### src/rtl/dsp_pkg.sv
// Shared DSP definitions: default sample width, upsampler FSM states and
// accumulator width helper.
package dsp_pkg;

  localparam int WIDTH_DEFAULT = 28;

  typedef enum logic [1:0] {
    IDLE  = 2'd0,
    PRIME = 2'd1,
    RUN   = 2'd2,
    STALL = 2'd3
  } state_e;

  // Accumulator holds A*2^L plus up to (2^L-1) signed deltas of width+1 bits.
  function automatic int ACC_W(input int width, input int log2);
    return width + log2 + 1;
  endfunction

endpackage

### src/rtl/interp_ramp.sv
// Incremental linear ramp: acc starts at base*2^L and advances by delta per
// step; the integer part of acc is the interpolated sample.
module interp_ramp
  import dsp_pkg::*;
#(
  parameter int WIDTH  = WIDTH_DEFAULT,
  parameter int N_LOG2 = 10
) (
  input  logic             clock_in,
  input  logic             reset,
  input  logic             load_i,
  input  logic [WIDTH-1:0] base_i,
  input  logic [WIDTH:0]   delta_i,
  input  logic             step_i,
  output logic [WIDTH-1:0] sample_o,
  output logic             wrap_o
);

  localparam int AW = ACC_W(WIDTH, N_LOG2);

  logic [AW-1:0]     acc_q, acc_d;
  logic [WIDTH:0]    delta_q, delta_d;
  logic [N_LOG2-1:0] k_q, k_d;

  // Load takes priority so a segment change on the wrap step restarts cleanly.
  always_comb begin
    acc_d   = acc_q;
    delta_d = delta_q;
    k_d     = k_q;
    if (load_i) begin
      acc_d   = {base_i[WIDTH-1], base_i, {N_LOG2{1'b0}}};
      delta_d = delta_i;
      k_d     = {N_LOG2{1'b0}};
    end else if (step_i) begin
      acc_d = acc_q + {{N_LOG2{delta_q[WIDTH]}}, delta_q};
      k_d   = k_q + {{(N_LOG2-1){1'b0}}, 1'b1};
    end else begin
      acc_d = acc_q;
    end
  end

  always_ff @(posedge clock_in) begin
    if (reset) begin
      acc_q   <= {AW{1'b0}};
      delta_q <= {(WIDTH+1){1'b0}};
      k_q     <= {N_LOG2{1'b0}};
    end else begin
      acc_q   <= acc_d;
      delta_q <= delta_d;
      k_q     <= k_d;
    end
  end

  // Arithmetic slice of a two's complement value is floor division by 2^L.
  assign sample_o = acc_q[WIDTH-1+N_LOG2:N_LOG2];
  assign wrap_o   = (k_q == {N_LOG2{1'b1}});

endmodule

### src/rtl/lin_interp_up.sv
// Linear-interpolating upsampler: 2^N_LOG2 output points per input interval,
// valid/ready input with a one-deep pending buffer and sticky underrun flag.
module lin_interp_up
  import dsp_pkg::*;
#(
  parameter int WIDTH  = WIDTH_DEFAULT,
  parameter int N_LOG2 = 10
) (
  input  logic             clock_in,
  input  logic             reset,
  input  logic             enable,
  input  logic [WIDTH-1:0] in_sample,
  input  logic             in_valid,
  output logic             in_ready,
  output logic [WIDTH-1:0] signal_out,
  output logic             out_valid,
  output logic             underrun
);

  state_e           state_q, state_d;
  logic [WIDTH-1:0] a_q, a_d, b_q, b_d, p_q, p_d;
  logic             p_valid_q, p_valid_d;
  logic [WIDTH-1:0] signal_out_q, signal_out_d;
  logic             out_valid_q, out_valid_d;
  logic             underrun_q, underrun_d;

  logic             xfer_s;
  logic [WIDTH-1:0] next_s;
  logic             ramp_load_s, ramp_step_s, ramp_wrap_s;
  logic [WIDTH-1:0] ramp_base_s, ramp_sample_s;
  logic [WIDTH:0]   ramp_delta_s;

  function automatic logic [WIDTH:0] diff(input logic [WIDTH-1:0] x, input logic [WIDTH-1:0] base);
    return {x[WIDTH-1], x} - {base[WIDTH-1], base};
  endfunction

  always_comb begin
    in_ready = 1'b0;
    if (!reset) begin
      case (state_q)
        IDLE, PRIME, STALL: in_ready = 1'b1;
        RUN:                in_ready = !p_valid_q;
        default:            in_ready = 1'b0;
      endcase
    end else begin
      in_ready = 1'b0;
    end
  end

  assign xfer_s = in_valid & in_ready;
  // Pending sample wins; otherwise a same-cycle transfer bypasses P.
  assign next_s = p_valid_q ? p_q : in_sample;

  always_comb begin
    state_d      = state_q;
    a_d          = a_q;
    b_d          = b_q;
    p_d          = p_q;
    p_valid_d    = p_valid_q;
    signal_out_d = signal_out_q;
    out_valid_d  = 1'b0;
    underrun_d   = underrun_q;
    ramp_load_s  = 1'b0;
    ramp_step_s  = 1'b0;
    ramp_base_s  = b_q;
    ramp_delta_s = diff(next_s, b_q);
    case (state_q)
      IDLE: begin
        if (xfer_s) begin
          a_d     = in_sample;
          state_d = PRIME;
        end
      end
      PRIME: begin
        if (xfer_s) begin
          b_d          = in_sample;
          ramp_load_s  = 1'b1;
          ramp_base_s  = a_q;
          ramp_delta_s = diff(in_sample, a_q);
          state_d      = RUN;
        end
      end
      RUN: begin
        if (xfer_s) begin
          p_d       = in_sample;
          p_valid_d = 1'b1;
        end
        if (enable) begin
          signal_out_d = ramp_sample_s;
          out_valid_d  = 1'b1;
          if (!ramp_wrap_s) begin
            ramp_step_s = 1'b1;
          end else if (p_valid_q || xfer_s) begin
            a_d         = b_q;
            b_d         = next_s;
            ramp_load_s = 1'b1;
            p_valid_d   = 1'b0;
          end else begin
            state_d = STALL;
          end
        end
      end
      STALL: begin
        if (enable) begin
          signal_out_d = b_q;
          out_valid_d  = 1'b1;
          underrun_d   = 1'b1;
        end
        if (xfer_s) begin
          a_d         = b_q;
          b_d         = in_sample;
          ramp_load_s = 1'b1;
          state_d     = RUN;
        end
      end
      default: state_d = IDLE;
    endcase
  end

  always_ff @(posedge clock_in) begin
    if (reset) begin
      state_q      <= IDLE;
      a_q          <= {WIDTH{1'b0}};
      b_q          <= {WIDTH{1'b0}};
      p_q          <= {WIDTH{1'b0}};
      p_valid_q    <= 1'b0;
      signal_out_q <= {WIDTH{1'b0}};
      out_valid_q  <= 1'b0;
      underrun_q   <= 1'b0;
    end else begin
      state_q      <= state_d;
      a_q          <= a_d;
      b_q          <= b_d;
      p_q          <= p_d;
      p_valid_q    <= p_valid_d;
      signal_out_q <= signal_out_d;
      out_valid_q  <= out_valid_d;
      underrun_q   <= underrun_d;
    end
  end

  interp_ramp #(
    .WIDTH (WIDTH),
    .N_LOG2(N_LOG2)
  ) u_ramp (
    .clock_in(clock_in),
    .reset   (reset),
    .load_i  (ramp_load_s),
    .base_i  (ramp_base_s),
    .delta_i (ramp_delta_s),
    .step_i  (ramp_step_s),
    .sample_o(ramp_sample_s),
    .wrap_o  (ramp_wrap_s)
  );

  assign signal_out = signal_out_q;
  assign out_valid  = out_valid_q;
  assign underrun   = underrun_q;

endmodule

### config.mk
export PLATFORM = ihp-sg13g2
export DESIGN_NAME = lin_interp_up
export DESIGN_NICKNAME = d
export VERILOG_FILES = /design/src/rtl/dsp_pkg.sv /design/src/rtl/interp_ramp.sv /design/src/rtl/lin_interp_up.sv
export SDC_FILE = /design/constraint.sdc
export NUM_CORES = 1
export LEC_CHECK = 0
export BUFFER_PORTS_ARGS = -buffer_cell sg13g2_buf_2
export CAP_MARGIN = 20
export CORE_UTILIZATION = 53
export DETAILED_ROUTE_END_ITERATION = 8
export GPL_TIMING_DRIVEN = 0
export PLACE_DENSITY_LB_ADDON = 0.15
export REMOVE_ABC_BUFFERS = 1
export SETUP_SLACK_MARGIN = 0.2
export SLEW_MARGIN = 30
export SYNTH_ARGS = -nofsm -noshare
export SYNTH_HDL_FRONTEND = slang
export SYNTH_SLANG_ARGS = --single-unit
export TNS_END_PERCENT = 30
### constraint.sdc
create_clock -name clock_in -period 6.95 [get_ports clock_in]
set_input_delay 1.39 -clock clock_in [delete_from_list [all_inputs] [get_ports clock_in]]
set_output_delay 1.39 -clock clock_in [all_outputs]
set_load 0.01 [all_outputs]
==> flow_summary.ini, run 1 <==
[sta]
fin_crit_sh = 0.618
hold_viol_final = 0
fin_crit_ps = 4300
worst_slew_pin_slew_ps = 749
layout_setup_ws_ps = 2650
finalSetupViolCount = 0
maxSlewViolCount = 0
rsz0062_at_grt = no
drv_fanout = 1
slew_headroom = 0.701
fin_skew_ps = 15.3
fmax_mhz = 233

[die]
core_area_mm2 = 0.0525
ios = 63
rows = 60
tap_cells = 0
die_w_um = 267
dieHeight_um = 267
initial_utilization = 0.543
die-area_mm2 = 0.0712

[detailed_routing]
finalWirelength_um = 68000
vias = 15209
wl_per_cell_um = 28.5
drt_pass1_iterations = 5
ant_nets = 0
drtIter0Drc = 1182
drc = 0
vias_per_cell = 6.37

[global_routing]
overflow = 0
grt_pass1_wl_um = 104000
grt_usage = 0.124
grt_pass1_vias = 14693
grt_max_degree = 17
antenna_found_initial = 0

[clocking]
root_buffer = buf_8
cts_resized = 0
htree_levels = 5
cts.sinks = 194
clock_latency_ps = 380
post-cts-setup-buffers = 0
hold_buffers = 0
numCtsBuffers = 49
cts_buffer_depth = 3
path_clk_slew_ps = 30
cts_tree = done

[finish]
diodes = 0
utilization = 0.588
area_delta_synth_final_pct = 8.40
mostFrequentLayoutCell = nor2_1
layout_common_cells = nor2_1, a21oi_1, dfrbpq_1, tiehi, nand2_1
drive_gt1_frac = 0.0549
nNetsFinal = 2418

[placed_design]
gp_congestion = 0.476
place_ws_ps = 2320
hpwl_um = 53900
port_buffers = 62

[power]
p_per_area_mw_per_mm2 = 95.8
ir_worst_vdd_v = 0.00294
leakagePower_nw = 1470

[run_status]
violations = max-fanout violations
status = finished, violations left

[synth]
ys_seq_elements = 194
ys_types = 38
synth-seq-area-share = 0.334
ys.flop_type = dfrbpq_1
synth_area_mm2 = 0.0285
syn_inst = 2195
postSynthAreaPerCell_um2 = 13.0
ys_warn_count = 1

[worst_setup_path]
crit_chain = buf_2, nand2b_2, o21ai_1, a221oi_1, a221oi_1, or3_1, nand3b_1, a221oi_1, nand2_2, a221oi_1, nor2_1, xor2_1, a21oi_2, a221oi_1
critPathMaxFanout = 8
crit_required_ps = 7180
worst_setup_path_end_kind = flip-flop
worstPathArrival_ps = 4530
crit_type = in -> reg
startpoint_type = primary input
cpMaxStageDelayCell = a221oi_1
slowest_delay_ps = 660
critical_path.most_common_cell = a221oi_1

[worst_hold_path]
min_path_type = reg -> reg

[flow_run]
max-cap-violations = 0
## layer usage
metal / share of wire / wire, um / vias to the layer above / global-route usage
Metal1: - / - / 7633 / -
Metal2: 0.47 / 31700 / 6987 / 0.284
Metal3: 0.47 / 31900 / 582 / 0.210
Metal4: 0.065 / 4450 / 7 / 0.00942
Metal5: 0.00049 / 33 / - / 0
## power by group
| part | internal, W | switching (W) | total, W |
|---|---|---|---|
| Sequential | 0.00155 | 0.0000267 | 0.00158 |
| Clock | 0.000685 | 0.000373 | 0.00106 |
| Combinational | 0.000117 | 0.000202 | 0.000319 |
## cell type report
cell class	instances	area (um^2)
Inverter	81	441
Clock buffer	49	1500
Timing Repair Buffer	247	1910
Clock inverter	2	10.9
Sequential cell	194	9500
Tie cell	194	1410
Multi-Input combinational cell	1619	16100
Fill cell	2936	21600
## kinds of logic after synthesis
family | count (synthesis) | share of synthesized area
AOI/OAI and AO/OA | 446 | 0.160
xor gates and xnor gates | 147 | 0.0749
buffers and inverters | 381 | 0.101
DFF | 194 | 0.334
muxes | 78 | 0.0497
other | 1 | 0.000255
and+or+nand+nor | 948 | 0.281
## path summary, 6_finish.rpt
check / start / end / slack, ps / depth (start not counted)
max: in_sample[0] / u_ramp.delta_q[21]$_SDFFE_PP0P_ / 2650 / 14
min: underrun$_SDFFE_PP0P_ / underrun$_SDFFE_PP0P_ / 280 / 2
max reg2reg: p_valid_q$_SDFFE_PP0P_ / u_ramp.delta_q[25]$_SDFFE_PP0P_ / 3490 / 17
min reg2reg: underrun$_SDFFE_PP0P_ / underrun$_SDFFE_PP0P_ / 280 / 2
## synthesized netlist by cell type (17+ instances only)
library cell | number | area share
a21o_1 | 17 | 0.0076
a21oi_1 | 196 | 0.062
a221oi_1 | 61 | 0.031
a22oi_1 | 47 | 0.018
and2_1 | 56 | 0.018
buf_1 | 244 | 0.062
buf_2 | 39 | 0.012
dfrbpq_1 | 194 | 0.33
inv_1 | 81 | 0.015
mux2_1 | 78 | 0.050
nand2_1 | 190 | 0.048
nand2b_1 | 41 | 0.013
nand3_1 | 46 | 0.015
nand4_1 | 23 | 0.0088
nor2_1 | 349 | 0.089
nor2b_1 | 41 | 0.013
nor3_1 | 101 | 0.032
o21ai_1 | 119 | 0.038
or2_1 | 27 | 0.0086
xnor2_1 | 105 | 0.054
xor2_1 | 42 | 0.021
## through the flow
stage	instances	hold slack (ps)	setup TNS (ps)	instance area, um^2	total power [W]
floorplan	2088	261	0	27500	0.00179
global placement	2150	275	-114420	28000	0.00188
detailed placement	2335	277	0	29400	0.00191
CTS	2386	287	0	30900	0.00296
global route	2386	307	0	30900	0.00305
finish	2386	281	0	30900	0.00296
## sequential cells by signal (all words and copies together), names as in the netlist, 2 cells and up
signal          count
signal_out         28
state_q             2
u_ramp.delta_q     29
a_q                28
u_ramp.acc_q       38
p_q                28
u_ramp.k_q         10
b_q                28
## critical path: cells and delay by family
family | cells | cell delay [ps]
AOI/OAI and AO/OA | 7 | 2110
and+or+nand+nor | 5 | 740
xor gates and xnor gates | 1 | 170
buffers and inverters | 1 | 100
(Power assumes the default switching activity.)
==> run 2: changes to the inputs <==
clock period = 3.6 ns   (was 6.95 ns; I/O delays follow)
==> flow_summary.ini, run 2 (synthesized netlist as in run 1, its figures left out) <==
[finish]
area_delta_synth_final_pct = 8.68
top_regs = u_ramp.acc_q x38, u_ramp.delta_q x29
largest_register = u_ramp.acc_q
num-fill-cells = 2934
layout_common_cells = nor2_1, a21oi_1, dfrbpq_1, tiehi, nand2_1
diodes = 0
drive_gt1_frac = 0.0598
nNetsFinal = 2425
finalNonFillerCells = 2393
multi_input_area_mm2 = 0.0161
largest_reg_flops = 38
final-seq-area_mm2 = 0.00950
mostFrequentLayoutCell = nor2_1

[global_routing]
overflow = 0
antenna_found_initial = 0
grt_pass1_vias = 14712
grt_max_degree = 17
grt_usage = 0.124
grt_pass1_wl_um = 104000

[clocking]
path_clk_slew_ps = 30
hold_buffers = 0
root_buffer = buf_8
htree_levels = 5
cts.sinks = 194
cts_tree = done
clock_latency_ps = 390
cts_buffer_depth = 3
numCtsBuffers = 49

[placed_design]
hpwl_um = 53900
gp_congestion = 0.476
place_inst = 2335
port_buffers = 62

[worst_setup_path]
critical_path.most_common_cell = buf_1
crit_chain = buf_1, buf_1, buf_1, buf_1, mux2_1, and2_1, nor2_1, o21ai_1, o21ai_1, nor3_1, a221oi_1, or3_1, a21o_1, a22oi_1, or4_1, a22oi_1, nand2_1
critPathMaxFanout = 8
crit_buf_inv = 4
r2r_cells = 17
startpoint_type = flip-flop
cp_num_cells = 17
cpMaxStageDelayCell = buf_1
critical-path-top-delay-family = buffers and inverters
crit_required_ps = 3860
worst_setup_path_end_kind = flip-flop
crit_type = reg -> reg
worstPathArrival_ps = 3480
slowest_delay_ps = 320

[detailed_routing]
wl_per_cell_um = 28.5
ant_nets = 0
finalWirelength_um = 68200
drtIter0Drc = 1135
vias_per_cell = 6.36
drc = 0
drt_pass1_iterations = 5
vias = 15214

[die]
tap_cells = 0
initial_utilization = 0.543
dieHeight_um = 267
die-area_mm2 = 0.0712
rows = 60
core_area_mm2 = 0.0525
die_w_um = 267
ios = 63

[run_status]
status = finished, violations left
violations = max-fanout violations

[power]
p_int_w = 0.00455
p_sw_w = 0.00117
seq_power_share = 0.534
p_per_area_mw_per_mm2 = 185
comb_power_share = 0.108
leakagePower_nw = 1470
swShare = 0.204
p_total_w = 0.00572
ir_worst_vdd_v = 0.00574
clockPowerShare = 0.358

[sta]
rsz0062_at_grt = yes
finalSetupTns_ps = 0
slew_headroom = 0.760
fin_skew_ps = 14.8
fmax_mhz = 311
fin_crit_sh = 0.895
finalSetupViolCount = 0
worst_slew_pin_slew_ps = 601
drv_fanout = 1
maxSlewViolCount = 0
hold_viol_final = 0
fin_crit_ps = 3220

[worst_hold_path]
hold_depth = 2
min_path_type = reg -> reg

[flow_run]
max-cap-violations = 0
run 2: final timing paths:
path	startpoint	endpoint	slack, ps
max reg2reg	p_valid_q$_SDFFE_PP0P_	u_ramp.delta_q[27]$_SDFFE_PP0P_	380
max	p_valid_q$_SDFFE_PP0P_	u_ramp.delta_q[27]$_SDFFE_PP0P_	380
min	underrun$_SDFFE_PP0P_	underrun$_SDFFE_PP0P_	280
min reg2reg	underrun$_SDFFE_PP0P_	underrun$_SDFFE_PP0P_	280
run 2: power groups by stage:
stage | combinational [W] | clock, W | sequential (W)
final | 0.000620 | 0.00205 | 0.00305
after global routing | 0.000682 | 0.00215 | 0.00306
after CTS | 0.000606 | 0.00206 | 0.00305
after detailed placement | 0.000601 | 0 | 0.00308
after global placement | 0.000539 | 0 | 0.00310
after floorplan | 0.000380 | 0 | 0.00307
run 2: per-stage QoR:
step,instance area (um^2),util,hold WS (ps),setup slack [ps]
after floorplan,27500,-,261,-840
after global placement,28000,0.534,275,-5900
after detailed placement,29400,0.559,277,-361
after CTS,30900,0.589,287,268
after global routing,31000,0.590,307,156
final,31000,0.590,282,380
run 2: worst register-to-register path, delay by kind of cell (launching register included):
family,cells,stage delay [ps]
simple gates,6,760
buf+inv,4,1000
mux,1,270
compound gates,6,910
flops,1,170
run 2: routing by layer:
metal | routed length, um | GRT usage | part of all wire | vias up
Metal1 | - | - | - | 7642
Metal2 | 31900 | 0.284 | 0.47 | 6959
Metal4 | 4440 | 0.00942 | 0.065 | 10
Metal5 | 75 | 0 | 0.0011 | -
Metal3 | 31800 | 0.210 | 0.47 | 603
run 2: cell type report:
class,instances,area share
flip-flops and latches,194,0.307
repair buffers,254,0.0638
clock inverters,2,0.000352
inverters,81,0.0142
multi-input cells,1619,0.520
tie cells,194,0.0455
clock buffers,49,0.0486
run 2: what timing repair did:
| item | CTS | global route |
|---|---|---|
| gates resized for setup | 1 | 8 |
| setup buffers | 5 | 2 |
| gates cloned | 0 | 0 |
| pin swaps | 2 | 2 |
| setup endpoints to repair | 5 | 21 |
==> run 3: changes to the inputs <==
clock period = 2.9 ns   (was 3.6 ns; I/O delays follow)
==> flow_summary.ini, run 3 (synthesized netlist as in run 1, its figures left out) <==
[power]
p_per_area_mw_per_mm2 = 226
ir_worst_vdd_v = 0.00703
leakagePower_nw = 1450
p_total_w = 0.00713

[detailed_routing]
drt_pass1_iterations = 5
ant_nets = 0
drtIter0Drc = 1111
vias_per_cell = 6.35
vias = 15421
drc = 0
finalWirelength_um = 69200
wl_per_cell_um = 28.5

[sta]
rsz0062_at_grt = yes
fmax_mhz = 375
layout_setup_ws_ps = 236
fin_crit_ps = 2660
maxSlewViolCount = 0
finalSetupViolCount = 0
hold-worst-slack_ps = 282
slew_headroom = 0.840
fin_crit_sh = 0.919
hold_viol_final = 0
finalSetupTns_ps = 0
fin_skew_ps = 15.0
worst_slew_pin_slew_ps = 402
drv_fanout = 1

[worst_setup_path]
reg2reg_from = p_valid_q$_SDFFE_PP0P_
cpMaxStageDelayCell = mux2_2
startpoint_type = flip-flop
worst_setup_path_end_kind = flip-flop
critical-path-top-delay-family = compound AO/OA/AOI/OAI gates
cp_num_cells = 16
critPathLaunch = p_valid_q$_SDFFE_PP0P_
rrSetupSlack_ps = 240
slowest_delay_ps = 220
worstPathArrival_ps = 2890
r2r_cells = 16
critPathMaxFanout = 8
critical_path.most_common_cell = a221oi_1
crit_type = reg -> reg
crit_chain = buf_8, buf_4, mux2_2, xnor2_1, nor4_2, nand2_1, a221oi_1, buf_2, o21ai_1, a21o_1, or2_1, a221oi_1, nor4_2, mux2_1, or3_1, a221oi_1
crit_buf_inv = 3
crit_required_ps = 3130

[worst_hold_path]
hold_start = underrun$_SDFFE_PP0P_
min_path_type = reg -> reg
hold_depth = 2

[global_routing]
grt_pass1_vias = 14806
antenna_found_initial = 0
overflow = 0
grt_max_degree = 17
grt_pass1_wl_um = 105000
grt_usage = 0.125

[die]
initial_utilization = 0.543
tap_cells = 0
rows = 60
dieHeight_um = 267
die-area_mm2 = 0.0712
die_w_um = 267
ios = 63
core_area_mm2 = 0.0525

[placed_design]
port_buffers = 62
place_ws_ps = -921
hpwl_um = 53900
gp_congestion = 0.476

[finish]
diodes = 0
top_regs = u_ramp.acc_q x38, u_ramp.delta_q x29
drive_gt1_frac = 0.0816
final-seq-area_mm2 = 0.00951
nNetsFinal = 2459
multi_input_area_mm2 = 0.0162
num-fill-cells = 2863
area_delta_synth_final_pct = 10.9
layout_common_cells = nor2_1, tiehi, dfrbpq_1, a21oi_1, nand2_1
largest_register = u_ramp.acc_q
utilization = 0.602
largest_reg_flops = 38
mostFrequentLayoutCell = nor2_1

[clocking]
cts_tree = done
root_buffer = buf_8
cts_buffer_depth = 3
hold_buffers = 0
numCtsBuffers = 49
cts.sinks = 194
htree_levels = 5
path_clk_slew_ps = 30
clock_latency_ps = 390

[run_status]
status = finished, violations left
violations = max-fanout violations

[flow_run]
max-cap-violations = 0
[run 3: changes by cell type in the layout (fill, tap and decap cells not counted), moves of 4 or more]
cell and change:
a21oi_1 -6, a21oi_2 +6, nor4_2 +4, buf_4 +7, nor4_1 -4, buf_2 +22, buf_8 +4
[run 3: final cells by class]
class / instances / area share
Tie cell: 194 / 0.0446
Timing Repair Buffer: 288 / 0.0789
Multi-Input combinational cell: 1619 / 0.514
Inverter: 81 / 0.0140
Clock inverter: 2 / 0.000345
Sequential cell: 194 / 0.301
Clock buffer: 49 / 0.0476
[run 3: worst paths after layout]
check / to
worst max-delay path: u_ramp.delta_q[21]$_SDFFE_PP0P_
worst min-delay path: underrun$_SDFFE_PP0P_
worst max register to register: u_ramp.delta_q[21]$_SDFFE_PP0P_
worst min register to register: underrun$_SDFFE_PP0P_
[run 3: per-layer routing]
layer	GRT usage	part of all wire	routed length [um]
Metal3	0.211	0.47	32200
Metal2	0.287	0.46	32100
Metal4	0.00960	0.069	4810
Metal5	0	0.00029	20
[run 3: what timing repair did]
action	in CTS	in global routing
pin swaps	18	32
setup endpoints to repair	90	68
resized for setup	47	36
gates cloned	0	0
setup buffers	19	22
[run 3: report_power, final]
| group | internal [W] | switching [W] |
|---|---|---|
| Sequential | 0.00373 | 0.0000645 |
| Combinational | 0.000301 | 0.000495 |
| Clock | 0.00164 | 0.000897 |
[run 3: worst min-delay path, delay by kind of cell (launching register included)]
kind               cells  cell delay [ps]
AOI/OAI and AO/OA      1               50
and+or+nand+nor        1               30
DFF                    1              180
[run 3: through the flow]
stage	instances	area, um^2
after floorplan	2088	27500
after global routing	2427	31600
after detailed placement	2335	29400
final	2427	31600
after CTS	2405	31200
after global placement	2150	28000
